Note: the PDK is modified. The flow below ran on IHP SG13G2 with a modified .lib file, in which the cells' delays, pin capacitances and power were randomly rescaled. The results are therefore not those of the original IHP SG13G2. The other PDK files (.lef, .gds, wire RC) are unchanged.

--- src/rtl/daq_file_rd_sm.sv ---
// -----------------------------------------------------------------------------
// daq_file_rd_sm
//
// Reader side of the DAQ circular-file scheme kept in RAM. A file_read request
// fetches the six-word file descriptor over the shared bus-master interface.
// If the file holds unread data, one sample is read from rd_ptr. rd_ptr is then
// advanced by the sample size and wraps back to START once it passes END.
// Finally STATUS and RD_PTR are written back to the descriptor.
//
// Ports
//   wb_clk, wb_rst   clock, asynchronous active-high reset
//   file_num         descriptor index, sampled when a request is accepted
//   file_read        request pulse, only honoured in IDLE
//   file_read_data   right-justified, zero-extended sample, valid with file_done
//   file_done        one-cycle completion pulse (data, empty or error)
//   file_empty       qualifies file_done: nothing unread in the file
//   file_error       qualifies file_done: CONTROL size field was 2'b11
//   file_active      high from request accept through the file_done cycle
//   address, start, selection, write, data_wr   bus-master request side
//   data_rd, active  bus-master response side
//
// Bus handshake (start/active): a request state drives address, selection,
// write and data_wr and raises start. Once the master reports active=1 the FSM
// moves to the matching _DONE state. That state drops start (and write) but
// keeps address/data stable. When active falls, read data is taken from
// data_rd and the FSM moves on. Exactly one transfer happens per request state.
// -----------------------------------------------------------------------------
module daq_file_rd_sm #(
  parameter int              dw              = 32,
  parameter int              aw              = 32,
  parameter logic [aw-1:0]   FILE_TABLE_BASE = '0,
  parameter logic [aw-1:0]   FILE_STRIDE     = aw'(32'h20)
) (
  input  logic          wb_clk,
  input  logic          wb_rst,
  input  logic [7:0]    file_num,
  input  logic          file_read,
  output logic [31:0]   file_read_data,
  output logic          file_done,
  output logic          file_empty,
  output logic          file_error,
  output logic          file_active,
  output logic [aw-1:0] address,
  output logic          start,
  output logic [3:0]    selection,
  output logic          write,
  output logic [dw-1:0] data_wr,
  input  logic [dw-1:0] data_rd,
  input  logic          active
);

  localparam logic [aw-1:0] OFF_START   = aw'(32'h00);
  localparam logic [aw-1:0] OFF_END     = aw'(32'h04);
  localparam logic [aw-1:0] OFF_RDPTR   = aw'(32'h08);
  localparam logic [aw-1:0] OFF_WRPTR   = aw'(32'h0C);
  localparam logic [aw-1:0] OFF_STATUS  = aw'(32'h10);
  localparam logic [aw-1:0] OFF_CONTROL = aw'(32'h14);

  // Each bus request state is encoded immediately before its _DONE state.
  // The shared request handler relies on that ordering.
  typedef enum logic [4:0] {
    S_IDLE,
    S_RD_START,   S_RD_START_DONE,
    S_RD_END,     S_RD_END_DONE,
    S_RD_RDPTR,   S_RD_RDPTR_DONE,
    S_RD_WRPTR,   S_RD_WRPTR_DONE,
    S_RD_STATUS,  S_RD_STATUS_DONE,
    S_RD_CONTROL, S_RD_CONTROL_DONE,
    S_CHECK,
    S_RD_DATA,    S_RD_DATA_DONE,
    S_UPDATE,
    S_WR_STATUS,  S_WR_STATUS_DONE,
    S_WR_RDPTR,   S_WR_RDPTR_DONE,
    S_DONE
  } state_e;

  state_e        state_q, state_d;
  logic [aw-1:0] base_q, base_d;
  logic [aw-1:0] start_addr_q, start_addr_d;
  logic [aw-1:0] end_addr_q, end_addr_d;
  logic [aw-1:0] rd_ptr_q, rd_ptr_d;
  logic [aw-1:0] wr_ptr_q, wr_ptr_d;
  logic [dw-1:0] status_q, status_d;
  logic [1:0]    size_q, size_d;
  logic [31:0]   data_q, data_d;
  logic          empty_q, empty_d;
  logic          error_q, error_d;

  logic [aw-1:0] incr;
  logic [aw-1:0] rd_next;

  always_ff @(posedge wb_clk or posedge wb_rst) begin
    if (wb_rst) begin
      state_q      <= S_IDLE;
      base_q       <= '0;
      start_addr_q <= '0;
      end_addr_q   <= '0;
      rd_ptr_q     <= '0;
      wr_ptr_q     <= '0;
      status_q     <= '0;
      size_q       <= '0;
      data_q       <= '0;
      empty_q      <= 1'b0;
      error_q      <= 1'b0;
    end else begin
      state_q      <= state_d;
      base_q       <= base_d;
      start_addr_q <= start_addr_d;
      end_addr_q   <= end_addr_d;
      rd_ptr_q     <= rd_ptr_d;
      wr_ptr_q     <= wr_ptr_d;
      status_q     <= status_d;
      size_q       <= size_d;
      data_q       <= data_d;
      empty_q      <= empty_d;
      error_q      <= error_d;
    end
  end

  always_comb begin
    state_d      = state_q;
    base_d       = base_q;
    start_addr_d = start_addr_q;
    end_addr_d   = end_addr_q;
    rd_ptr_d     = rd_ptr_q;
    wr_ptr_d     = wr_ptr_q;
    status_d     = status_q;
    size_d       = size_q;
    data_d       = data_q;
    empty_d      = empty_q;
    error_d      = error_q;
    address      = '0;
    selection    = 4'h0;
    start        = 1'b0;
    write        = 1'b0;
    data_wr      = '0;
    incr         = '0;
    rd_next      = '0;

    // Address and lanes stay stable across each request/_DONE pair.
    case (state_q)
      S_RD_START,   S_RD_START_DONE:   begin address = base_q + OFF_START;   selection = 4'hF; end
      S_RD_END,     S_RD_END_DONE:     begin address = base_q + OFF_END;     selection = 4'hF; end
      S_RD_RDPTR,   S_RD_RDPTR_DONE:   begin address = base_q + OFF_RDPTR;   selection = 4'hF; end
      S_RD_WRPTR,   S_RD_WRPTR_DONE:   begin address = base_q + OFF_WRPTR;   selection = 4'hF; end
      S_RD_STATUS,  S_RD_STATUS_DONE:  begin address = base_q + OFF_STATUS;  selection = 4'hF; end
      S_RD_CONTROL, S_RD_CONTROL_DONE: begin address = base_q + OFF_CONTROL; selection = 4'hF; end
      S_RD_DATA,    S_RD_DATA_DONE:    begin address = {rd_ptr_q[aw-1:2], 2'b00}; selection = 4'hF; end
      S_WR_STATUS,  S_WR_STATUS_DONE:  begin address = base_q + OFF_STATUS;  selection = 4'hF; end
      S_WR_RDPTR,   S_WR_RDPTR_DONE:   begin address = base_q + OFF_RDPTR;   selection = 4'hF; end
      default: ;
    endcase

    case (state_q)
      S_IDLE: begin
        if (file_read) begin
          state_d      = S_RD_START;
          base_d       = FILE_TABLE_BASE + FILE_STRIDE * {{(aw-8){1'b0}}, file_num};
          // Nothing from a previous request may leak into this one.
          start_addr_d = '0;
          end_addr_d   = '0;
          rd_ptr_d     = '0;
          wr_ptr_d     = '0;
          status_d     = '0;
          size_d       = '0;
          data_d       = '0;
          empty_d      = 1'b0;
          error_d      = 1'b0;
        end
      end

      S_RD_START, S_RD_END, S_RD_RDPTR, S_RD_WRPTR,
      S_RD_STATUS, S_RD_CONTROL, S_RD_DATA: begin
        start = 1'b1;
        if (active) state_d = state_e'(state_q + 5'd1);
      end

      S_RD_START_DONE:   if (!active) begin start_addr_d = data_rd[aw-1:0]; state_d = S_RD_END;     end
      S_RD_END_DONE:     if (!active) begin end_addr_d   = data_rd[aw-1:0]; state_d = S_RD_RDPTR;   end
      S_RD_RDPTR_DONE:   if (!active) begin rd_ptr_d     = data_rd[aw-1:0]; state_d = S_RD_WRPTR;   end
      S_RD_WRPTR_DONE:   if (!active) begin wr_ptr_d     = data_rd[aw-1:0]; state_d = S_RD_STATUS;  end
      S_RD_STATUS_DONE:  if (!active) begin status_d     = data_rd;         state_d = S_RD_CONTROL; end
      S_RD_CONTROL_DONE: if (!active) begin size_d       = data_rd[1:0];    state_d = S_CHECK;      end

      S_CHECK: begin
        if (size_q == 2'b11) begin
          error_d = 1'b1;
          state_d = S_DONE;
        end else if ((rd_ptr_q == wr_ptr_q) && !status_q[0]) begin
          // Equal pointers with WRAP set mean a full file, which is readable.
          empty_d = 1'b1;
          data_d  = '0;
          state_d = S_DONE;
        end else begin
          state_d = S_RD_DATA;
        end
      end

      S_RD_DATA_DONE: begin
        if (!active) begin
          case (size_q)
            2'b00:   data_d = data_rd[31:0];
            2'b01:   data_d = {16'h0000, data_rd[{rd_ptr_q[1], 4'b0000} +: 16]};
            default: data_d = {24'h000000, data_rd[{rd_ptr_q[1:0], 3'b000} +: 8]};
          endcase
          state_d = S_UPDATE;
        end
      end

      S_UPDATE: begin
        case (size_q)
          2'b00:   incr = aw'(4);
          2'b01:   incr = aw'(2);
          default: incr = aw'(1);
        endcase
        rd_next = rd_ptr_q + incr;
        if (rd_next > end_addr_q) begin
          rd_ptr_d    = start_addr_q;
          status_d[0] = 1'b0;
        end else begin
          rd_ptr_d = rd_next;
        end
        state_d = S_WR_STATUS;
      end

      S_WR_STATUS: begin
        start   = 1'b1;
        write   = 1'b1;
        data_wr = status_q;
        if (active) state_d = S_WR_STATUS_DONE;
      end
      S_WR_STATUS_DONE: begin
        data_wr = status_q;
        if (!active) state_d = S_WR_RDPTR;
      end
      S_WR_RDPTR: begin
        start   = 1'b1;
        write   = 1'b1;
        data_wr = dw'(rd_ptr_q);
        if (active) state_d = S_WR_RDPTR_DONE;
      end
      S_WR_RDPTR_DONE: begin
        data_wr = dw'(rd_ptr_q);
        if (!active) state_d = S_DONE;
      end

      // A request arriving in this cycle is dropped, not queued.
      S_DONE:  state_d = S_IDLE;
      default: state_d = S_IDLE;
    endcase
  end

  assign file_done      = (state_q == S_DONE);
  assign file_empty     = file_done & empty_q;
  assign file_error     = file_done & error_q;
  assign file_read_data = file_done ? data_q : 32'h0;
  assign file_active    = (state_q != S_IDLE);

endmodule
--- config.mk ---
export PLATFORM = ihp-sg13g2
export DESIGN_NAME = daq_file_rd_sm
export DESIGN_NICKNAME = d
export VERILOG_FILES = /design/src/rtl/daq_file_rd_sm.sv
export SDC_FILE = /design/constraint.sdc
export NUM_CORES = 1
export LEC_CHECK = 0
export ABC_AREA = 1
export BUFFER_PORTS_ARGS = -buffer_cell sg13g2_buf_4
export CORE_MARGIN = 20
export CORE_UTILIZATION = 60
export CTS_CLUSTER_DIAMETER = 100
export DETAILED_ROUTE_END_ITERATION = 16
export LIB_FILES = /design/modified/sg13g2_stdcell_typ_1p20V_25C.lib
export PLACE_DENSITY_LB_ADDON = 0.25
export SYNTH_ARGS = -nofsm -noshare
export SYNTH_HDL_FRONTEND = slang
export SYNTH_SLANG_ARGS = --single-unit
--- constraint.sdc ---
create_clock -name wb_clk -period 7.55 [get_ports wb_clk]
set_input_delay 0.3775 -clock wb_clk [delete_from_list [all_inputs] [get_ports wb_clk]]
set_output_delay 0.3775 -clock wb_clk [all_outputs]
set_load 0.01 [all_outputs]
--- ihp-sg13g2_excerpts/config.mk ---
# Excerpt of ihp-sg13g2/config.mk
# The design's config.mk overrides what is set with ?=.
export DONT_USE_CELLS += \
sg13g2_lgcp_1 \
sg13g2_sighold \
sg13g2_slgcp_1 \
sg13g2_dfrbp_2
export IO_PLACER_V ?= Metal2
export IO_PLACER_H ?= Metal3
export CORE_MARGIN ?= 17.5
export PLACE_DENSITY ?= 0.65
export MIN_ROUTING_LAYER    ?= Metal2
export MAX_ROUTING_LAYER    ?= Metal5
--- ihp-sg13g2_excerpts/tech.lef ---
# Excerpt of ihp-sg13g2/lef/sg13g2_tech.lef
LAYER Metal1
  TYPE ROUTING ;
  DIRECTION HORIZONTAL ;
  PITCH 0.42 ;
  WIDTH 0.16 ;
END Metal1
LAYER Metal2
  TYPE ROUTING ;
  DIRECTION VERTICAL ;
  PITCH 0.48 ;
  WIDTH 0.20 ;
END Metal2
LAYER Metal3
  TYPE ROUTING ;
  DIRECTION HORIZONTAL ;
  PITCH 0.42 ;
  WIDTH 0.20 ;
END Metal3
LAYER Metal4
  TYPE ROUTING ;
  DIRECTION VERTICAL ;
  PITCH 0.48 ;
  WIDTH 0.20 ;
END Metal4
LAYER Metal5
  TYPE ROUTING ;
  DIRECTION HORIZONTAL ;
  PITCH 0.42 ;
  WIDTH 0.20 ;
END Metal5
# Excerpt of ihp-sg13g2/lef/sg13g2_stdcell.lef
SITE CoreSite
  CLASS CORE ;
  SIZE 0.48 BY 3.78 ;
END CoreSite
--- ihp-sg13g2_excerpts/setRC.tcl ---
# Excerpt of ihp-sg13g2/setRC.tcl
# Resistance in kohm and capacitance in pF, per um of wire. Final timing uses extracted values instead.
set_layer_rc -layer Metal2 -resistance 2.53519E-03 -capacitance 1.69121E-04
set_layer_rc -layer Metal3 -resistance 1.54329E-03 -capacitance 1.82832E-04
set_layer_rc -layer Metal4 -resistance 6.31424E-04 -capacitance 1.66454E-04
set_layer_rc -layer Metal5 -resistance 6.84051E-04 -capacitance 8.57431E-05
set_wire_rc -signal -resistance 2.07259E-03 -capacitance 1.73072E-04
set_wire_rc -clock -resistance 2.48603E-03 -capacitance 1.44812E-04
--- ihp-sg13g2_excerpts/modified/cells.lib ---
/* modified .lib: these are not the original PDK's values */
/* Excerpt of the modified library that the flow read. Cells: for some kinds of gate, the type with
   the most instances after synthesis of the first run. It also covers part of the worst setup path
   after synthesis of the first run. Some of that path's arcs have their delay table, with only the
   index points near the path's slews and loads. Of an arc's conditions, only those that set its
   delay on the path are kept. Further tables are examples, with their first few index points only.
   Everything else is left out. */
/* /design/modified/sg13g2_stdcell_typ_1p20V_25C.lib (modified) */
library (sg13g2_stdcell_typ_1p20V_25C) {
  delay_model : table_lookup;
  capacitive_load_unit (1,pf);
  leakage_power_unit : "1pW";
  time_unit : "1ns";
  voltage_unit : "1V";
  input_threshold_pct_fall : 50;
  input_threshold_pct_rise : 50;
  nom_voltage : 1.2;
  output_threshold_pct_fall : 50;
  output_threshold_pct_rise : 50;
  slew_lower_threshold_pct_fall : 20;
  slew_lower_threshold_pct_rise : 20;
  slew_upper_threshold_pct_fall : 80;
  slew_upper_threshold_pct_rise : 80;
  power_lut_template (POWER_7x7ds1) {
    variable_1 : input_transition_time;
    variable_2 : total_output_net_capacitance;
  }
  lu_table_template (TIMING_DELAY_7x7ds1) {
    variable_1 : input_net_transition;
    variable_2 : total_output_net_capacitance;
  }
  power_lut_template (passive_POWER_7x1ds1) {
    variable_1 : input_transition_time;
  }
  cell (sg13g2_a21oi_1) {
    area : 9.072;
    cell_leakage_power : 89.2921;
    pin (Y) {
      direction : "output";
      function : "!((A1*A2)+B1)";
      max_capacitance : 0.3;
      internal_power () {
        related_pin : "B1";
        rise_power (POWER_7x7ds1) {
          index_1 ("0.0186, 0.0966");
          index_2 ("0.001, 0.0234, 0.039");
          values ( \
            "0.00171973, 0.00206285, 0.0020312", \
            "0.00167415, 0.00187201, 0.00190884" \
          );
        }
      }
    }
    pin (A1) {
      direction : "input";
      capacitance : 0.0020796;
    }
    pin (A2) {
      direction : "input";
      capacitance : 0.00210415;
    }
    pin (B1) {
      direction : "input";
      capacitance : 0.00198602;
    }
  }
  cell (sg13g2_a21oi_2) {
    area : 14.5152;
    pin (Y) {
      direction : "output";
      function : "!((A1*A2)+B1)";
      max_capacitance : 0.6;
      timing () {
        related_pin : "A1";
        timing_sense : negative_unate;
        timing_type : combinational;
        cell_rise (TIMING_DELAY_7x7ds1) {
          index_1 ("0.0186, 0.0966");
          index_2 ("0.001, 0.0468, 0.078");
          values ( \
            "0.0268942, 0.112468, 0.169471", \
            "0.0423977, 0.132863, 0.190156" \
          );
        }
      }
    }
    pin (A1) {
      direction : "input";
      capacitance : 0.004011;
    }
    pin (A2) {
      direction : "input";
      capacitance : 0.00419539;
    }
    pin (B1) {
      direction : "input";
      capacitance : 0.00389168;
    }
  }
  cell (sg13g2_and3_1) {
    area : 12.7008;
    cell_leakage_power : 102.663;
    pin (X) {
      direction : "output";
      function : "(A*B*C)";
      max_capacitance : 0.3;
      timing () {
        related_pin : "A";
        timing_sense : positive_unate;
        timing_type : combinational;
        cell_rise (TIMING_DELAY_7x7ds1) {
          index_1 ("0.0186, 0.0966, 0.174");
          index_2 ("0.001, 0.0234");
          values ( \
            "0.0916984, 0.168818", \
            "0.124134, 0.201774", \
            "0.147746, 0.226952" \
          );
        }
      }
    }
    pin (A) {
      direction : "input";
      capacitance : 0.00202858;
    }
    pin (B) {
      direction : "input";
      capacitance : 0.00201153;
    }
    pin (C) {
      direction : "input";
      capacitance : 0.00201798;
    }
  }
  cell (sg13g2_buf_1) {
    area : 7.2576;
    cell_leakage_power : 105.904;
    pin (X) {
      direction : "output";
      function : "A";
      max_capacitance : 0.3;
    }
    pin (A) {
      direction : "input";
      capacitance : 0.00158437;
    }
  }
  cell (sg13g2_buf_8) {
    area : 23.5872;
    pin (X) {
      direction : "output";
      function : "A";
      max_capacitance : 2.4;
      timing () {
        related_pin : "A";
        timing_sense : positive_unate;
        timing_type : combinational;
        cell_rise (TIMING_DELAY_7x7ds1) {
          index_1 ("0.0186, 0.0966");
          index_2 ("0.001, 0.1872");
          values ( \
            "0.049166, 0.113266", \
            "0.0824371, 0.147572" \
          );
        }
      }
    }
    pin (A) {
      direction : "input";
      capacitance : 0.00599605;
    }
  }
  cell (sg13g2_dfrbpq_1) {
    area : 48.9888;
    cell_leakage_power : 607.514;
    pin (Q) {
      direction : "output";
      function : "IQ";
      max_capacitance : 0.3;
      timing () {
        related_pin : "CLK";
        timing_sense : non_unate;
        timing_type : rising_edge;
        cell_fall (TIMING_DELAY_7x7ds1) {
          index_1 ("0.0186, 0.0966");
          index_2 ("0.001, 0.0234");
          values ( \
            "0.165085, 0.223756", \
            "0.205327, 0.264133" \
          );
        }
      }
    }
    pin (CLK) {
      direction : "input";
      capacitance : 0.00229883;
      internal_power () {
        rise_power (passive_POWER_7x1ds1) {
          index_1 ("0.0186, 0.0966, 0.174");
          values ( \
            "0.00563387, 0.00543685, 0.00545032" \
          );
        }
      }
    }
    pin (D) {
      direction : "input";
      capacitance : 0.00117828;
    }
    pin (RESET_B) {
      direction : "input";
      capacitance : 0.00422193;
    }
    ff (IQ,IQN) {
      clear : "RESET_B'";
      clocked_on : "CLK";
      next_state : "D";
    }
  }
  cell (sg13g2_inv_1) {
    area : 5.4432;
    cell_leakage_power : 47.2524;
    pin (Y) {
      direction : "output";
      function : "!(A)";
      max_capacitance : 0.3;
      internal_power () {
        related_pin : "A";
        rise_power (POWER_7x7ds1) {
          index_1 ("0.0186, 0.0966, 0.174");
          index_2 ("0.001, 0.0234");
          values ( \
            "0.00101731, 0.0013082", \
            "0.00101701, 0.00114627", \
            "0.00113994, 0.00110895" \
          );
        }
      }
    }
    pin (A) {
      direction : "input";
      capacitance : 0.00212191;
    }
  }
  cell (sg13g2_inv_16) {
    area : 34.4736;
    pin (Y) {
      direction : "output";
      function : "!(A)";
      max_capacitance : 4.8;
      timing () {
        related_pin : "A";
        timing_sense : negative_unate;
        timing_type : combinational;
        cell_fall (TIMING_DELAY_7x7ds1) {
          index_1 ("0.0186, 0.0966");
          index_2 ("0.001, 0.3744");
          values ( \
            "0.0192907, 0.0773541", \
            "0.0353282, 0.123595" \
          );
        }
      }
    }
    pin (A) {
      direction : "input";
      capacitance : 0.03222;
    }
  }
  cell (sg13g2_mux2_1) {
    area : 18.144;
    cell_leakage_power : 285.753;
    pin (X) {
      direction : "output";
      function : "(!S*A0)+(S*A1)";
      max_capacitance : 0.3;
      timing () {
        related_pin : "A0";
        timing_sense : positive_unate;
        timing_type : combinational;
        cell_rise (TIMING_DELAY_7x7ds1) {
          index_1 ("0.0186, 0.0966");
          index_2 ("0.001, 0.0234, 0.039");
          values ( \
            "0.06221, 0.117818, 0.152772", \
            "0.0901744, 0.146045, 0.181074" \
          );
        }
      }
    }
    pin (A0) {
      direction : "input";
      capacitance : 0.00239127;
    }
    pin (A1) {
      direction : "input";
      capacitance : 0.00248076;
    }
    pin (S) {
      direction : "input";
      capacitance : 0.00434327;
    }
  }
  cell (sg13g2_nand3_1) {
    area : 9.072;
    cell_leakage_power : 63.6449;
    pin (Y) {
      direction : "output";
      function : "!(A*B*C)";
      max_capacitance : 0.3;
      timing () {
        related_pin : "A";
        timing_sense : negative_unate;
        timing_type : combinational;
        cell_fall (TIMING_DELAY_7x7ds1) {
          index_1 ("0.0186, 0.0966, 0.174");
          index_2 ("0.001, 0.0234");
          values ( \
            "0.047444, 0.194662", \
            "0.0749742, 0.234447", \
            "0.0924839, 0.272515" \
          );
        }
      }
    }
    pin (A) {
      direction : "input";
      capacitance : 0.00201584;
    }
    pin (B) {
      direction : "input";
      capacitance : 0.00210664;
    }
    pin (C) {
      direction : "input";
      capacitance : 0.00208542;
    }
  }
  cell (sg13g2_nor2_1) {
    area : 7.2576;
    cell_leakage_power : 76.2896;
    pin (Y) {
      direction : "output";
      function : "!(A+B)";
      max_capacitance : 0.3;
    }
    pin (A) {
      direction : "input";
      capacitance : 0.00218929;
    }
    pin (B) {
      direction : "input";
      capacitance : 0.00210172;
    }
  }
  cell (sg13g2_nor3_2) {
    area : 16.3296;
    pin (Y) {
      direction : "output";
      function : "!(A+B+C)";
      max_capacitance : 0.6;
      timing () {
        related_pin : "B";
        timing_sense : negative_unate;
        timing_type : combinational;
        cell_rise (TIMING_DELAY_7x7ds1) {
          index_1 ("0.0186, 0.0966");
          index_2 ("0.001, 0.0468");
          values ( \
            "0.0653445, 0.272089", \
            "0.090136, 0.301473" \
          );
        }
      }
    }
    pin (A) {
      direction : "input";
      capacitance : 0.00414698;
    }
    pin (B) {
      direction : "input";
      capacitance : 0.0041413;
    }
    pin (C) {
      direction : "input";
      capacitance : 0.00401173;
    }
  }
  cell (sg13g2_o21ai_1) {
    area : 9.072;
    cell_leakage_power : 124.107;
    pin (Y) {
      direction : "output";
      function : "!((A1+A2)*B1)";
      max_capacitance : 0.3;
      timing () {
        related_pin : "A1";
        timing_sense : negative_unate;
        timing_type : combinational;
        cell_rise (TIMING_DELAY_7x7ds1) {
          index_1 ("0.0186, 0.0966, 0.174");
          index_2 ("0.001, 0.0234");
          values ( \
            "0.0675099, 0.225863", \
            "0.0963018, 0.258592", \
            "0.115023, 0.286603" \
          );
        }
      }
    }
    pin (A1) {
      direction : "input";
      capacitance : 0.0032704;
    }
    pin (A2) {
      direction : "input";
      capacitance : 0.00324038;
    }
    pin (B1) {
      direction : "input";
      capacitance : 0.00311334;
    }
  }
  cell (sg13g2_or3_1) {
    area : 12.7008;
    cell_leakage_power : 128.019;
    pin (X) {
      direction : "output";
      function : "(A+B+C)";
      max_capacitance : 0.3;
      timing () {
        related_pin : "A";
        timing_sense : positive_unate;
        timing_type : combinational;
        cell_rise (TIMING_DELAY_7x7ds1) {
          index_1 ("0.0186, 0.0966");
          index_2 ("0.001, 0.0234, 0.039");
          values ( \
            "0.0497084, 0.101792, 0.135448", \
            "0.0811903, 0.133577, 0.167203" \
          );
        }
      }
    }
    pin (A) {
      direction : "input";
      capacitance : 0.00215321;
    }
    pin (B) {
      direction : "input";
      capacitance : 0.00209793;
    }
    pin (C) {
      direction : "input";
      capacitance : 0.00199456;
    }
  }
  cell (sg13g2_tielo) {
    area : 7.2576;
    cell_leakage_power : 41.0721;
    pin (L_LO) {
      direction : "output";
      function : "0";
    }
  }
  cell (sg13g2_xnor2_1) {
    area : 14.5152;
    cell_leakage_power : 124.651;
    pin (Y) {
      direction : "output";
      function : "!(A^B)";
      max_capacitance : 0.3;
      timing () {
        related_pin : "B";
        timing_sense : positive_unate;
        timing_type : combinational;
        when : "A";
        cell_fall (TIMING_DELAY_7x7ds1) {
          index_1 ("0.0186, 0.0966, 0.174");
          index_2 ("0.001, 0.0234");
          values ( \
            "0.0525161, 0.119129", \
            "0.0758893, 0.144263", \
            "0.091066, 0.160285" \
          );
        }
      }
    }
    pin (A) {
      direction : "input";
      capacitance : 0.00483474;
    }
    pin (B) {
      direction : "input";
      capacitance : 0.00437595;
    }
  }
}
The following results are with the modified .lib, not the original.
# == Word level (Yosys, flattened, before mapping) ==
# Cells that the tools add are included.
# word_totals
regBits,209
input_bits,44
out_inout_bits,106
elab_cells,152
# op_classes
add_sub_neg,7
magnitude_cmp,1
n_eq_ne,41
shifts,2
n_mux,48
bitwise_logic,2
n_reduce_logical,39
# ops
cell,n
32-bit one-hot mux with 2 select lines,5
32-bit two-way mux,8
32-bit one-hot mux with 7 select lines,1
32-bit one-hot mux with 3 select lines,2
5-bit two-way mux,15
5-bit one-hot mux with 15 select lines,1
31-bit one-hot mux with 2 select lines,1
"5-bit by 4-bit == test with 1-bit output, second input constant",8
"2-bit != test, second input constant",17
32-bit adder,1
32-bit == test,1
32-bit greater-than comparator,1
32-bit by 6-bit variable part select with 16-bit output,1
32-bit by 6-bit variable part select with 8-bit output,1
"5-bit == test, second input constant",6
"13-bit by 4-bit adder with 14-bit output, second input constant",2
"13-bit by 5-bit adder with 14-bit output, second input constant",2
3-bit AND reduction,7
"5-bit by 3-bit == test with 1-bit output, second input constant",4
18-bit OR reduction,1
2-bit OR reduction,8
"13-bit by 3-bit adder with 14-bit output, second input constant",1
13-bit AND reduction,1
2-bit nonzero test,6
other kinds (25),39

# == Logic depth before layout (Yosys ltp) ==
# Gate-level depths: netlist of the first run.
# depth
word_depth,7
depth_mapped,34
depth_no_buf,29

# == Worst setup path before layout of the first run ==
# No wires, ideal clock.
# synth_timing
path_type,reg-to-reg
from,register size_q[1]
to,register rd_ptr_q[29]
setup_time_ns,0.124
arrival_ns,2.332
required_time_ns,7.426
path_slack_ns,5.094
path_stages_with_launch,32
path_buffers,9
period_less_slack_ns,2.456
cell_sequence,dfrbpq_1 buf_16 nor2_2 buf_8 a21oi_2 nor3_2 nand4_1 buf_4 nor3_2 nand3_1 buf_4 nor3_2 nand3_1 buf_4 nor2_2 nand3_1 buf_4 nor3_2 nand3_1 buf_4 xnor2_1 a21oi_2 inv_1 nor3_2 nand3_1 a21oi_2 buf_16 inv_16 buf_16 a21oi_2 nand2_2 a21oi_2
# synth_between
elab_chain_len,7
elab_cells_between_ends,8
classes_between,add/sub: 1; order compare: 1; eq/ne: 1; mux: 4; reduce/logical: 1
# synth_lines
item,line,rtl
from (decl),84,"logic [1:0] size_q, size_d;"
from (signal assigned),113,size_q <= size_d;
2-bit by 1-bit == test with 1-bit output / 2-bit logical NOT (equally long branches),211,case (size_q)
3-bit one-hot mux with 2 select lines *,211,
32-bit two-way mux *,154,case (state_q)
32-bit adder *,216,rd_next = rd_ptr_q + incr;
32-bit greater-than comparator,217,if (rd_next > end_addr_q) begin
32-bit two-way mux *,217,
32-bit one-hot mux with 3 select lines *,154,
to (signal assigned),110,rd_ptr_q <= rd_ptr_d;
to (decl),81,"logic [aw-1:0] rd_ptr_q, rd_ptr_d;"
# Mark *: on every way between the ends. The rest lies on a longest branch, timed or not. The select of a mux whose other input is x is not followed.
# A chain may end at the register's enable or synchronous reset.

# == Worst setup path after layout of the first run ==
# layout_timing
from,register rd_ptr_q[0]
to,register rd_ptr_q[7]
# layout_between
elab_chain_len,4
# layout_lines
item,line
32-bit adder *,216
32-bit greater-than comparator,217
32-bit two-way mux *,217
32-bit one-hot mux with 3 select lines *,154
# Mark *: on every way between the ends. The rest lies on a longest branch, timed or not.

# == The excerpt's cells in the synthesized netlist of the first run ==
# synth_cell_usage
cell_type,n,area_um2
inv_1,348,1894.2
a21oi_1,250,2268.0
dfrbpq_1,209,10238.7
o21ai_1,152,1378.9
buf_1,147,1066.9
nor2_1,130,943.5
nand3_1,121,1097.7
xnor2_1,32,464.5
a21oi_2,7,101.6
nor3_2,6,98.0
buf_8,5,117.9
and3_1,3,38.1
mux2_1,2,36.3
inv_16,1,34.5
or3_1,1,12.7
tielo,1,7.3
types not in the excerpt (20),373,3803.7
all cells,1788,23602.5

# == Worst setup path after synthesis of the first run, arc by arc ==
# No wires, ideal clock.
# synth_launch
path_type,reg-to-reg
launch_clk_at_ns,0.0000
# synth_path_arcs
cell_type,arc,edge_in_out,input_slew_ns,load_pF,arc_delay_ns
dfrbpq_1,CLK -> Q,rise -> fall,0.0000,0.0117,0.1836
buf_16,A -> X,fall -> fall,0.0484,0.0205,0.0711
nor2_2,B -> Y,fall -> rise,0.0184,0.0061,0.0470
buf_8,A -> X,rise -> rise,0.0434,0.0228,0.0673
a21oi_2,B1 -> Y,rise -> fall,0.0229,0.0103,0.0204
nor3_2,C -> Y,fall -> rise,0.0324,0.0105,0.0947
nand4_1,A -> Y,rise -> fall,0.1040,0.0025,0.1053
buf_4,A -> X,fall -> fall,0.0849,0.0123,0.0899
nor3_2,C -> Y,fall -> rise,0.0236,0.0106,0.0925
nand3_1,A -> Y,rise -> fall,0.1061,0.0025,0.0878
buf_4,A -> X,fall -> fall,0.0658,0.0119,0.0816
nor3_2,C -> Y,fall -> rise,0.0228,0.0085,0.0823
[... 8 more ...],--,--,--,--,--
xnor2_1,B -> Y,fall -> fall,0.0223,0.0040,0.0627
a21oi_2,A1 -> Y,fall -> rise,0.0356,0.0044,0.0366
inv_1,A -> Y,rise -> fall,0.0286,0.0041,0.0308
nor3_2,B -> Y,fall -> rise,0.0218,0.0062,0.0900
nand3_1,A -> Y,rise -> fall,0.0768,0.0041,0.0898
a21oi_2,A2 -> Y,fall -> rise,0.0737,0.0121,0.0656
buf_16,A -> X,rise -> rise,0.0501,0.0553,0.0722
inv_16,A -> Y,rise -> fall,0.0255,0.0432,0.0276
buf_16,A -> X,fall -> fall,0.0174,0.0387,0.0610
a21oi_2,A1 -> Y,fall -> rise,0.0204,0.0040,0.0328
nand2_2,A -> Y,rise -> fall,0.0317,0.0040,0.0412
a21oi_2,A1 -> Y,fall -> rise,0.0296,0.0012,0.0294
# synth_path_end
arrival_ns,2.3320
required_time_ns,7.4256
path_slack_ns,5.0936

The following results are with the modified .lib, not the original.
==> results of run 1 <==
[power breakdown]
group	switching [mW]	internal, mW
Clock	0.278	0.315
Combinational	1.01	0.431
Sequential	0.185	1.08
[synthesized netlist by cell type]
master / count
nor3_1: 77
o21ai_1: 152
buf_1: 147
a22oi_1: 76
nor2_2: 3
inv_2: 10
nand2_2: 38
buf_8: 5
a221oi_1: 8
and3_1: 3
inv_16: 1
a21oi_2: 7
and2_1: 1
nor4_1: 6
nor2b_1: 28
buf_16: 5
buf_2: 2
nand4_1: 12
nand2b_2: 12
nand2b_1: 4
a21oi_1: 250
nor2_1: 130
or2_2: 1
nor3_2: 6
xor2_1: 2
xnor2_1: 32
buf_4: 5
a21o_1: 2
inv_1: 348
mux2_1: 2
nand3_1: 121
nand2_1: 80
dfrbpq_1: 209
or3_1: 1
nand3b_1: 1
tielo: 1
[cells by family (layout without fill, tap and decap cells)]
logic type / after synthesis / count (layout) / share of synthesized area [%]
and+or+nand+nor: 524 / 524 / 19.5
other: 1 / 2 / 0.0307
buffers and inverters: 523 / 707 / 14.8
xor gates and xnor gates: 34 / 34 / 2.09
AOI/OAI and AO/OA: 495 / 495 / 20.0
DFF: 209 / 209 / 43.4
muxes: 2 / 2 / 0.154
[state kept, by name (all words and copies together), names as in the netlist]
| register | cells |
|---|---|
| error_q | 1 |
| data_q | 32 |
| end_addr_q | 32 |
| status_q | 32 |
| size_q | 2 |
| empty_q | 1 |
| wr_ptr_q | 32 |
| state_q | 5 |
| start_addr_q | 32 |
| base_q | 8 |
| rd_ptr_q | 32 |
[worst paths after layout]
check | start | endpoint | cells past startpoint
max | rd_ptr_q[0]$_DFFE_PP0P_ | rd_ptr_q[7]$_DFFE_PP0P_ | 25
max reg2reg | rd_ptr_q[0]$_DFFE_PP0P_ | rd_ptr_q[7]$_DFFE_PP0P_ | 25
min in group asynchronous | wb_rst | data_q[26]$_DFFE_PP0P_ | 2
min reg2reg | start_addr_q[28]$_DFFE_PP0P_ | start_addr_q[28]$_DFFE_PP0P_ | 2
max in group asynchronous | wb_rst | state_q[4]$_DFFE_PP0P_ | 8
min | start_addr_q[28]$_DFFE_PP0P_ | start_addr_q[28]$_DFFE_PP0P_ | 2
[critical path, cell delays in order, from the launching register on]
cell and delay, ns:
dfrbpq_1 0.22, inv_1 0.14, nand2_1 0.07, a21oi_2 0.06
nor3_2 0.14, nand4_1 0.25, nor3_2 0.20, nand3_1 0.29
nor3_2 0.16, nand3_1 0.20, nor2_2 0.11, nand3_1 0.20
nor3_2 0.22, nand3_1 0.23, xnor2_1 0.11, a21oi_2 0.05
inv_1 0.04, nor3_2 0.10, nand3_1 0.11, a21oi_2 0.15
inv_16 0.05, buf_1 0.14, buf_1 0.17, nand2_2 0.06
nand2_2 0.05, a22oi_1 0.04
[area by class of cell]
type                    instances  area [sq um]  area share (%)
flip-flops and latches        209         10200            38.1
multi-input cells            1055          9860            36.7
repair buffers                313          3340            12.4
inverters                     359          2000            7.45
clock buffers                  34          1400            5.22
clock inverters                 1          18.1          0.0675
tie cells                       2          14.5          0.0540
[routing by layer]
| metal | up-vias | share of wire (%) |
|---|---|---|
| Metal2 | 6088 | 43 |
| Metal4 | 25 | 7.9 |
| Metal5 | - | 0.25 |
| Metal3 | 692 | 49 |
| Metal1 | 6328 | - |
==> run_results.csv, run 1 <==
group,metric,value,unit
run_status,status,"finished, final reports clean",
synth,ys_ff_latch,209,
floorplanning,die_area,0.0568,sq mm
global_route,grt_max_degree,9,
critical_path,crit_type,"flop to flop",
layout,drive_gt1_share,13.2,%
global_route,track_usage,13.7,%
sta,setup_tns,0,ns
cts,cts_tree,"done",
synth,ys_warn_count,1,
cts,cts.sink_count,209,
sta,fmax,270,MHz
sta,worst_pin_slew,0.401,ns
layout,stdcell_area,0.0269,sq mm
route,vias,13133,
global_route,grt-busiest-layer,"Metal2",
sta,relSlewSlack,84.0,%
layout,nets,2016,
synth,yosys-top-cells-area,"dfrbpq_1 43%, a21oi_1 9.6%, inv_1 8.0%",
route,wl_per_cell,30.6,um
global_route,use_metal2,31.1,%
global_route,metal3_usage,23.7,%
sta,min_period,3.71,ns
sta,drv_fanout,0,
critical_path,crit_fanout,8,
global_route,antenna_found_initial,0,
cts,cts_buffers,32,
floorplanning,fp-row-count,51,
synth,ys_types,36,
global_route,use_metal4,0.844,%
sta,fin_skew,0.0110,ns
synth,avgSynthCellArea,13.2,sq um
cts,cts.path.max_buffers,3,
floorplanning,start_util,61.9,%
placement,dp.cells,1938,
cts,post-cts-setup-buffers,0,
layout,final_cells,1973,
route,drt_wl_total,60400,um
global_route,grt_pass1_wl,90900,um
power_and_ir_drop,power,3.31,mW
placement,dp_hpwl,48700,um
sta,timing.final.crit_share,49.1,%
placement,port_buffers,147,
layout,final_common_cell,"inv_1",
route,drt_first_pass_iters,5,
placement,post-place-ws,3.99,ns
floorplanning,taps,0,
sta,hold_viol,0,
global_route,grt_pass1_vias,12589,
route,dr_wl_metal3,29400,um
route,metal4_wirelength,4800,um
route,drt-initial-drc-count,1086,
synth,yosysSeqAreaShare,43.4,%
cts,holdBufCountCts,0,
cts,insertion_delay,0.24,ns
synth,synth_area_leader_cell,"dfrbpq_1",
floorplanning,die_h,238,um
placement,gp_congestion,0.603,
synth,syn-cell-area,0.0236,sq mm
floorplanning,core_area,0.0381,sq mm
floorplanning,die_x,238,um
sta,slew_violations,0,
cts,cts_root_buf,"buf_8",
sta,holdWs,0.277,ns
layout,area_delta_synth_final,13.8,%
route,wl_metal2,26000,um
critical_path,cp-end-kind,"flop",
hold_path,hold_path.class,"flop to flop",
power_and_ir_drop,power.density,123,mW/mm^2
critical_path,reg2reg_setup_slack,3.84,ns
cts,cts-resized-gates,0,
power_and_ir_drop,p_leak,708,nW
route,viasPerCell,6.66,
job,maxCapViolations,0,
sta,grt_setup_unrepaired,"no",
synth,netlist_instances,1788,
layout,n_antenna_cell,0,
sta,setup_viol,0,
critical_path,cp_data_arrival_time,3.81,ns
critical_path,required,7.65,ns
floorplanning,pin_count,150,
critical_path,cp-start-kind,"flop",
synth,synth_top_cell_area_share,43.4,%
global_route,grt-ovfl-total,0,
layout,fin_util,70.5,%
layout,fillers,1855,
cts,h-tree-depth,2,
route,final_antenna_net_count,0,
power_and_ir_drop,ir_drop,2890,uV
placement,dpl_cell_area,0.0254,sq mm
sta,fin_ws,3.84,ns
route,drc,0,
layout,final_cell_mix,"348 x inv_1, 250 x a21oi_1, 209 x dfrbpq_1, 166 x buf_1, 152 x o21ai_1",
cts,cts.clk_slew.worst_paths,0.02,ns
(Power assumes the default switching activity.)
==> inputs of run 2 (changes only) <==
==> constraint.sdc (replaced) <==
create_clock -name wb_clk -period 3.7 [get_ports wb_clk]
set_input_delay 0.185 -clock wb_clk [delete_from_list [all_inputs] [get_ports wb_clk]]
set_output_delay 0.185 -clock wb_clk [all_outputs]
set_load 0.01 [all_outputs]
The following results are with the modified .lib, not the original.
==> run_results.csv, run 2 (same netlist as run 1, synthesis figures left out) <==
group,metric,value,unit
sta,setup_viol,0,
sta,fin_ws,0.203,ns
critical_path,crit_start,"rd_ptr_q[0]$_DFFE_PP0P_",
layout,area_delta_synth_final,14.1,%
critical_path,slowest_delay,0.28,ns
power_and_ir_drop,pwr-share-comb,43.8,%
critical_path,slowest_stage,"dfrbpq_1",
sta,hold_viol,0,
sta,fmax,286,MHz
hold_path,hp-start,"file_num[3]",
route,viasPerCell,6.61,
floorplanning,die_area,0.0568,sq mm
hold_path,hold_depth,3,
critical_path,cp-end-kind,"flop",
cts,h-tree-depth,2,
global_route,grt-ovfl-total,0,
sta,holdWs,0.103,ns
route,topRoutingLayerUsed,"Metal5",
layout,nets,2024,
power_and_ir_drop,swShare,44.3,%
critical_path,cp_top_family,"simple AND/OR/NAND/NOR gates",
job,maxCapViolations,0,
cts,cts_root_buf,"buf_8",
floorplanning,die_x,238,um
critical_path,cp_data_arrival_time,3.60,ns
cts,cts_buffers,32,
cts,insertion_delay,0.24,ns
critical_path,required,3.80,ns
sta,worst_pin_slew,0.416,ns
sta,fin_skew,0.00789,ns
route,dr_wl_metal3,29400,um
critical_path,cp-start-kind,"flop",
floorplanning,die_h,238,um
power_and_ir_drop,p_switching,2.98,mW
global_route,grt_max_degree,9,
placement,gp_congestion,0.602,
floorplanning,start_util,61.9,%
sta,grt_setup_unrepaired,"no",
sta,drv_fanout,0,
power_and_ir_drop,power.density,249,mW/mm^2
cts,cts.path.max_buffers,3,
sta,timing.final.crit_share,94.5,%
power_and_ir_drop,p_leak,705,nW
critical_path,cp_num_buf_inv,5,
run_status,status,"finished, final reports clean",
critical_path,crit_type,"flop to flop",
cts,cts.clk_slew.worst_paths,0.02,ns
layout,fin_util,70.6,%
global_route,grt_pass1_vias,12557,
placement,dp_hpwl,49100,um
critical_path,rr_startpoint,"rd_ptr_q[0]$_DFFE_PP0P_",
layout,final_cell_mix,"348 x inv_1, 250 x a21oi_1, 209 x dfrbpq_1, 174 x buf_1, 152 x o21ai_1",
floorplanning,core_area,0.0381,sq mm
layout,n_antenna_cell,0,
sta,setup_tns,0,ns
route,wl_metal2,26000,um
hold_path,hold_path.class,"input port to flop",
critical_path,crit_fanout,8,
cts,cts.sink_count,209,
global_route,track_usage,13.7,%
sta,slew_violations,0,
route,drt-initial-drc-count,1077,
power_and_ir_drop,pwr-share-clk,17.7,%
critical_path,r2r_cells,25,
route,drt_first_pass_iters,5,
route,wl_per_cell,30.5,um
cts,post-cts-setup-buffers,0,
floorplanning,fp-row-count,51,
route,drc,0,
power_and_ir_drop,p_seq_share,38.5,%
sta,relSlewSlack,83.4,%
route,drt_wl_total,60500,um
cts,cts_tree,"done",
sta,min_period,3.50,ns
layout,final_common_cell,"inv_1",
global_route,antenna_found_initial,0,
layout,drive_gt1_share,13.1,%
floorplanning,taps,0,
route,vias,13097,
critical_path,path_depth,25,
cts,cts-resized-gates,0,
global_route,grt_pass1_wl,90800,um
power_and_ir_drop,intPower,3.74,mW
placement,port_buffers,147,
floorplanning,pin_count,150,
route,final_antenna_net_count,0,
power_and_ir_drop,ir_drop,6220,uV
route,metal4_wirelength,4970,um
cts,holdBufCountCts,0,
placement,post-place-ws,0.370,ns
-- run 2: stage by stage --
| step | cell area, sq um | std cells | power [mW] |
|---|---|---|---|
| 2_1_floorplan | 23600 | 1789 | 4.30 |
| 3_3_place_gp | 25500 | 1946 | 5.29 |
| 3_5_place_dp | 25500 | 1946 | 5.41 |
| 4_1_cts | 26900 | 1981 | 6.63 |
| 5_1_grt | 26900 | 1981 | 7.19 |
| 6_report | 26900 | 1981 | 6.72 |
-- run 2: power by group through the flow --
stage / clock (mW) / combinational (mW) / sequential [mW]
2_1_floorplan: 0 / 1.92 / 2.38
3_3_place_gp: 0 / 2.74 / 2.55
3_5_place_dp: 0 / 2.84 / 2.57
4_1_cts: 1.19 / 2.87 / 2.57
5_1_grt: 1.25 / 3.30 / 2.64
6_report: 1.19 / 2.94 / 2.59
-- run 2: worst reg2reg max path: cells and delay by family (launching register included) --
kind	cells	stage delay (ns)
AND/OR/NAND/NOR	14	2.13
buffers and inverters	5	0.53
flip-flops	1	0.28
XOR/XNOR	1	0.12
AO/OA/AOI/OAI	5	0.32
-- run 2: worst paths after layout --
check	to	slack (ns)
max	rd_ptr_q[7]$_DFFE_PP0P_	0.20
min	base_q[8]$_DFFE_PP0P_	0.10
max reg2reg	rd_ptr_q[7]$_DFFE_PP0P_	0.20
min reg2reg	end_addr_q[22]$_DFFE_PP0P_	0.27
max in group asynchronous	end_addr_q[23]$_DFFE_PP0P_	2.41
min in group asynchronous	data_q[8]$_DFFE_PP0P_	0.25
-- run 2: cell type report --
cell class / instances / area, sq um
clock buffer: 34 / 1400
clock inverter: 1 / 18.1
fill: 1841 / 11200
inverter: 359 / 2000
multi-input combinational: 1055 / 9860
sequential: 209 / 10200
tie: 2 / 14.5
timing repair buffer: 321 / 3400
-- run 2: routing by layer --
metal   GRT usage [%]  vias to the layer above
Metal3           23.6                      716
Metal2           31.3                     6024
Metal4          0.973                       11
Metal5              0                        -
Metal1              -                     6346
==> inputs of run 3 (changes only) <==
--- a/config.mk
+++ b/config.mk
@@ -6,13 +6,14 @@
 export NUM_CORES = 1
 export LEC_CHECK = 0
 export ABC_AREA = 1
-export BUFFER_PORTS_ARGS = -buffer_cell sg13g2_buf_4
 export CORE_MARGIN = 20
-export CORE_UTILIZATION = 60
+export CORE_UTILIZATION = 55
 export CTS_CLUSTER_DIAMETER = 100
 export DETAILED_ROUTE_END_ITERATION = 16
+export DONT_BUFFER_PORTS = 1
 export LIB_FILES = /design/modified/sg13g2_stdcell_typ_1p20V_25C.lib
 export PLACE_DENSITY_LB_ADDON = 0.25
+export SLEW_MARGIN = 10
 export SYNTH_ARGS = -nofsm -noshare
 export SYNTH_HDL_FRONTEND = slang
 export SYNTH_SLANG_ARGS = --single-unit
The following results are with the modified .lib, not the original.
==> run_results.csv, run 3 (same netlist as run 1, synthesis figures left out) <==
group,metric,value,unit
floorplanning,fp-row-count,54,
layout,nets,1877,
cts,post-cts-setup-buffers,0,
power_and_ir_drop,p_seq_share,40.0,%
global_route,use_metal4,0.799,%
cts,insertion_delay,0.24,ns
layout,seq_area,0.0102,sq mm
critical_path,cp-start-kind,"flop",
placement,port_buffers,0,
sta,hold_viol,0,
cts,cts_root_buf,"buf_8",
layout,fillers,2355,
layout,final_cell_mix,"348 x inv_1, 250 x a21oi_1, 209 x dfrbpq_1, 174 x buf_1, 152 x o21ai_1",
power_and_ir_drop,power,6.47,mW
sta,drv_fanout,0,
critical_path,required,3.81,ns
global_route,metal3_usage,22.3,%
global_route,grt_pass1_vias,11953,
job,maxCapViolations,0,
cts,cts_buffers,32,
power_and_ir_drop,power.density,261,mW/mm^2
layout,final_common_cell,"inv_1",
floorplanning,core_area,0.0422,sq mm
route,viasPerCell,6.69,
critical_path,cp-end-kind,"flop",
sta,min_period,3.40,ns
layout,final_cells,1834,
layout,drive_gt1_share,6.16,%
floorplanning,start_util,55.9,%
cts,cts.clk_slew.worst_paths,0.02,ns
sta,timing.final.crit_share,91.8,%
floorplanning,taps,0,
power_and_ir_drop,pwr-share-comb,41.3,%
sta,setup_viol,0,
critical_path,rr_startpoint,"rd_ptr_q[0]$_DFFE_PP0P_",
sta,fin_skew,0.00958,ns
sta,relSlewSlack,81.1,%
route,drt_first_pass_iters,5,
critical_path,r2r_cells,25,
sta,grt_setup_unrepaired,"no",
critical_path,crit_start,"rd_ptr_q[0]$_DFFE_PP0P_",
route,drt_wl_total,59300,um
hold_path,hold_path.class,"input port to flop",
cts,cts-resized-gates,0,
cts,cts_tree,"done",
layout,fin_util,58.7,%
power_and_ir_drop,ir_drop,3780,uV
critical_path,crit_fanout,8,
layout,area_delta_synth_final,5.03,%
layout,multiInputGateArea,0.00986,sq mm
sta,fin_ws,0.304,ns
power_and_ir_drop,intPower,3.58,mW
power_and_ir_drop,pwr-share-clk,18.7,%
floorplanning,die_x,247,um
route,drt-initial-drc-count,870,
route,final_antenna_net_count,0,
critical_path,reg2reg_to,"rd_ptr_q[7]$_DFFE_PP0P_",
floorplanning,die_h,247,um
placement,gp_congestion,0.550,
global_route,antenna_found_initial,0,
global_route,grt_pass1_wl,87600,um
global_route,track_usage,12.5,%
power_and_ir_drop,swShare,44.6,%
cts,cts.sink_count,209,
global_route,use_metal2,27.5,%
route,drc,0,
route,wl_per_cell,32.3,um
sta,worst_pin_slew,0.474,ns
global_route,grt_max_degree,9,
sta,setup_tns,0,ns
global_route,grt-busiest-layer,"Metal2",
run_status,status,"finished, final reports clean",
placement,dp_hpwl,48100,um
sta,fmax,295,MHz
floorplanning,die_area,0.0611,sq mm
sta,slew_violations,0,
global_route,grt-ovfl-total,0,
critical_path,endpoint,"rd_ptr_q[7]$_DFFE_PP0P_",
cts,h-tree-depth,2,
critical_path,reg2reg_setup_slack,0.30,ns
cts,holdBufCountCts,0,
power_and_ir_drop,p_switching,2.88,mW
placement,post-place-ws,0.279,ns
critical_path,crit_type,"flop to flop",
route,vias,12276,
floorplanning,pin_count,150,
power_and_ir_drop,p_leak,927,nW
placement,dp.cells,1798,
layout,n_antenna_cell,0,
critical_path,cp_data_arrival_time,3.50,ns
cts,cts.path.max_buffers,3,
run 3: cell types whose count changed in the layout (fill, tap and decap cells not counted):
cell and change:
buf_4 -147
run 3: worst max-delay path: stages (launching register included):
cell	delay (ns)
dfrbpq_1	0.28
inv_1	0.07
nand2_1	0.05
a21oi_2	0.06
nor3_2	0.13
nand4_1	0.20
nor3_2	0.17
nand3_1	0.21
nor3_2	0.14
nand3_1	0.19
nor2_2	0.12
nand3_1	0.23
nor3_2	0.20
nand3_1	0.21
xnor2_1	0.11
a21oi_2	0.05
inv_1	0.04
nor3_2	0.10
nand3_1	0.10
a21oi_2	0.16
inv_16	0.05
buf_1	0.12
buf_1	0.16
nand2_2	0.05
nand2_2	0.04
a22oi_1	0.04
run 3: how the worst min path moves through the flow:
stage / endpoint / slack (ns) / start / cells past startpoint
global route: base_q[12]$_DFFE_PP0P_ / 0.02 / file_num[7] / 2
global placement: base_q[10]$_DFFE_PP0P_ / 0.27 / base_q[10]$_DFFE_PP0P_ / 2
CTS: base_q[12]$_DFFE_PP0P_ / 0.03 / file_num[7] / 2
floorplan: start_addr_q[29]$_DFFE_PP0P_ / 0.26 / start_addr_q[29]$_DFFE_PP0P_ / 2
finish: data_q[31]$_DFFE_PP0P_ / 0.05 / data_rd[31] / 2
detailed placement: start_addr_q[12]$_DFFE_PP0P_ / 0.27 / start_addr_q[12]$_DFFE_PP0P_ / 2
run 3: area by class of cell:
type | count | area share, %
clock buffers | 34 | 5.66
clock inverters | 1 | 0.0732
tie cells | 2 | 0.0585
inverters | 359 | 8.07
flip-flops and latches | 209 | 41.3
repair buffers | 174 | 5.09
multi-input cells | 1055 | 39.8
run 3: routing by layer:
layer | vias up | wire (um)
Metal1 | 6041 | -
Metal2 | 5659 | 25500
Metal3 | 561 | 29600
Metal4 | 15 | 4120
Metal5 | - | 98
run 3: power by group through the flow:
stage / registers (mW) / clock network [mW] / logic (mW)
final: 2.59 / 1.21 / 2.67
after global routing: 2.64 / 1.28 / 3.01
after CTS: 2.57 / 1.21 / 2.61
after detailed placement: 2.58 / 0 / 2.59
after global placement: 2.56 / 0 / 2.54
after floorplan: 2.38 / 0 / 1.92
run 3: per-stage QoR:
stage / hold WS (ns) / instance area, sq um
2_1_floorplan: 0.256 / 23600
3_3_place_gp: 0.267 / 23400
3_5_place_dp: 0.270 / 23400
4_1_cts: 0.0281 / 24800
5_1_grt: 0.0225 / 24800
6_report: 0.0470 / 24800
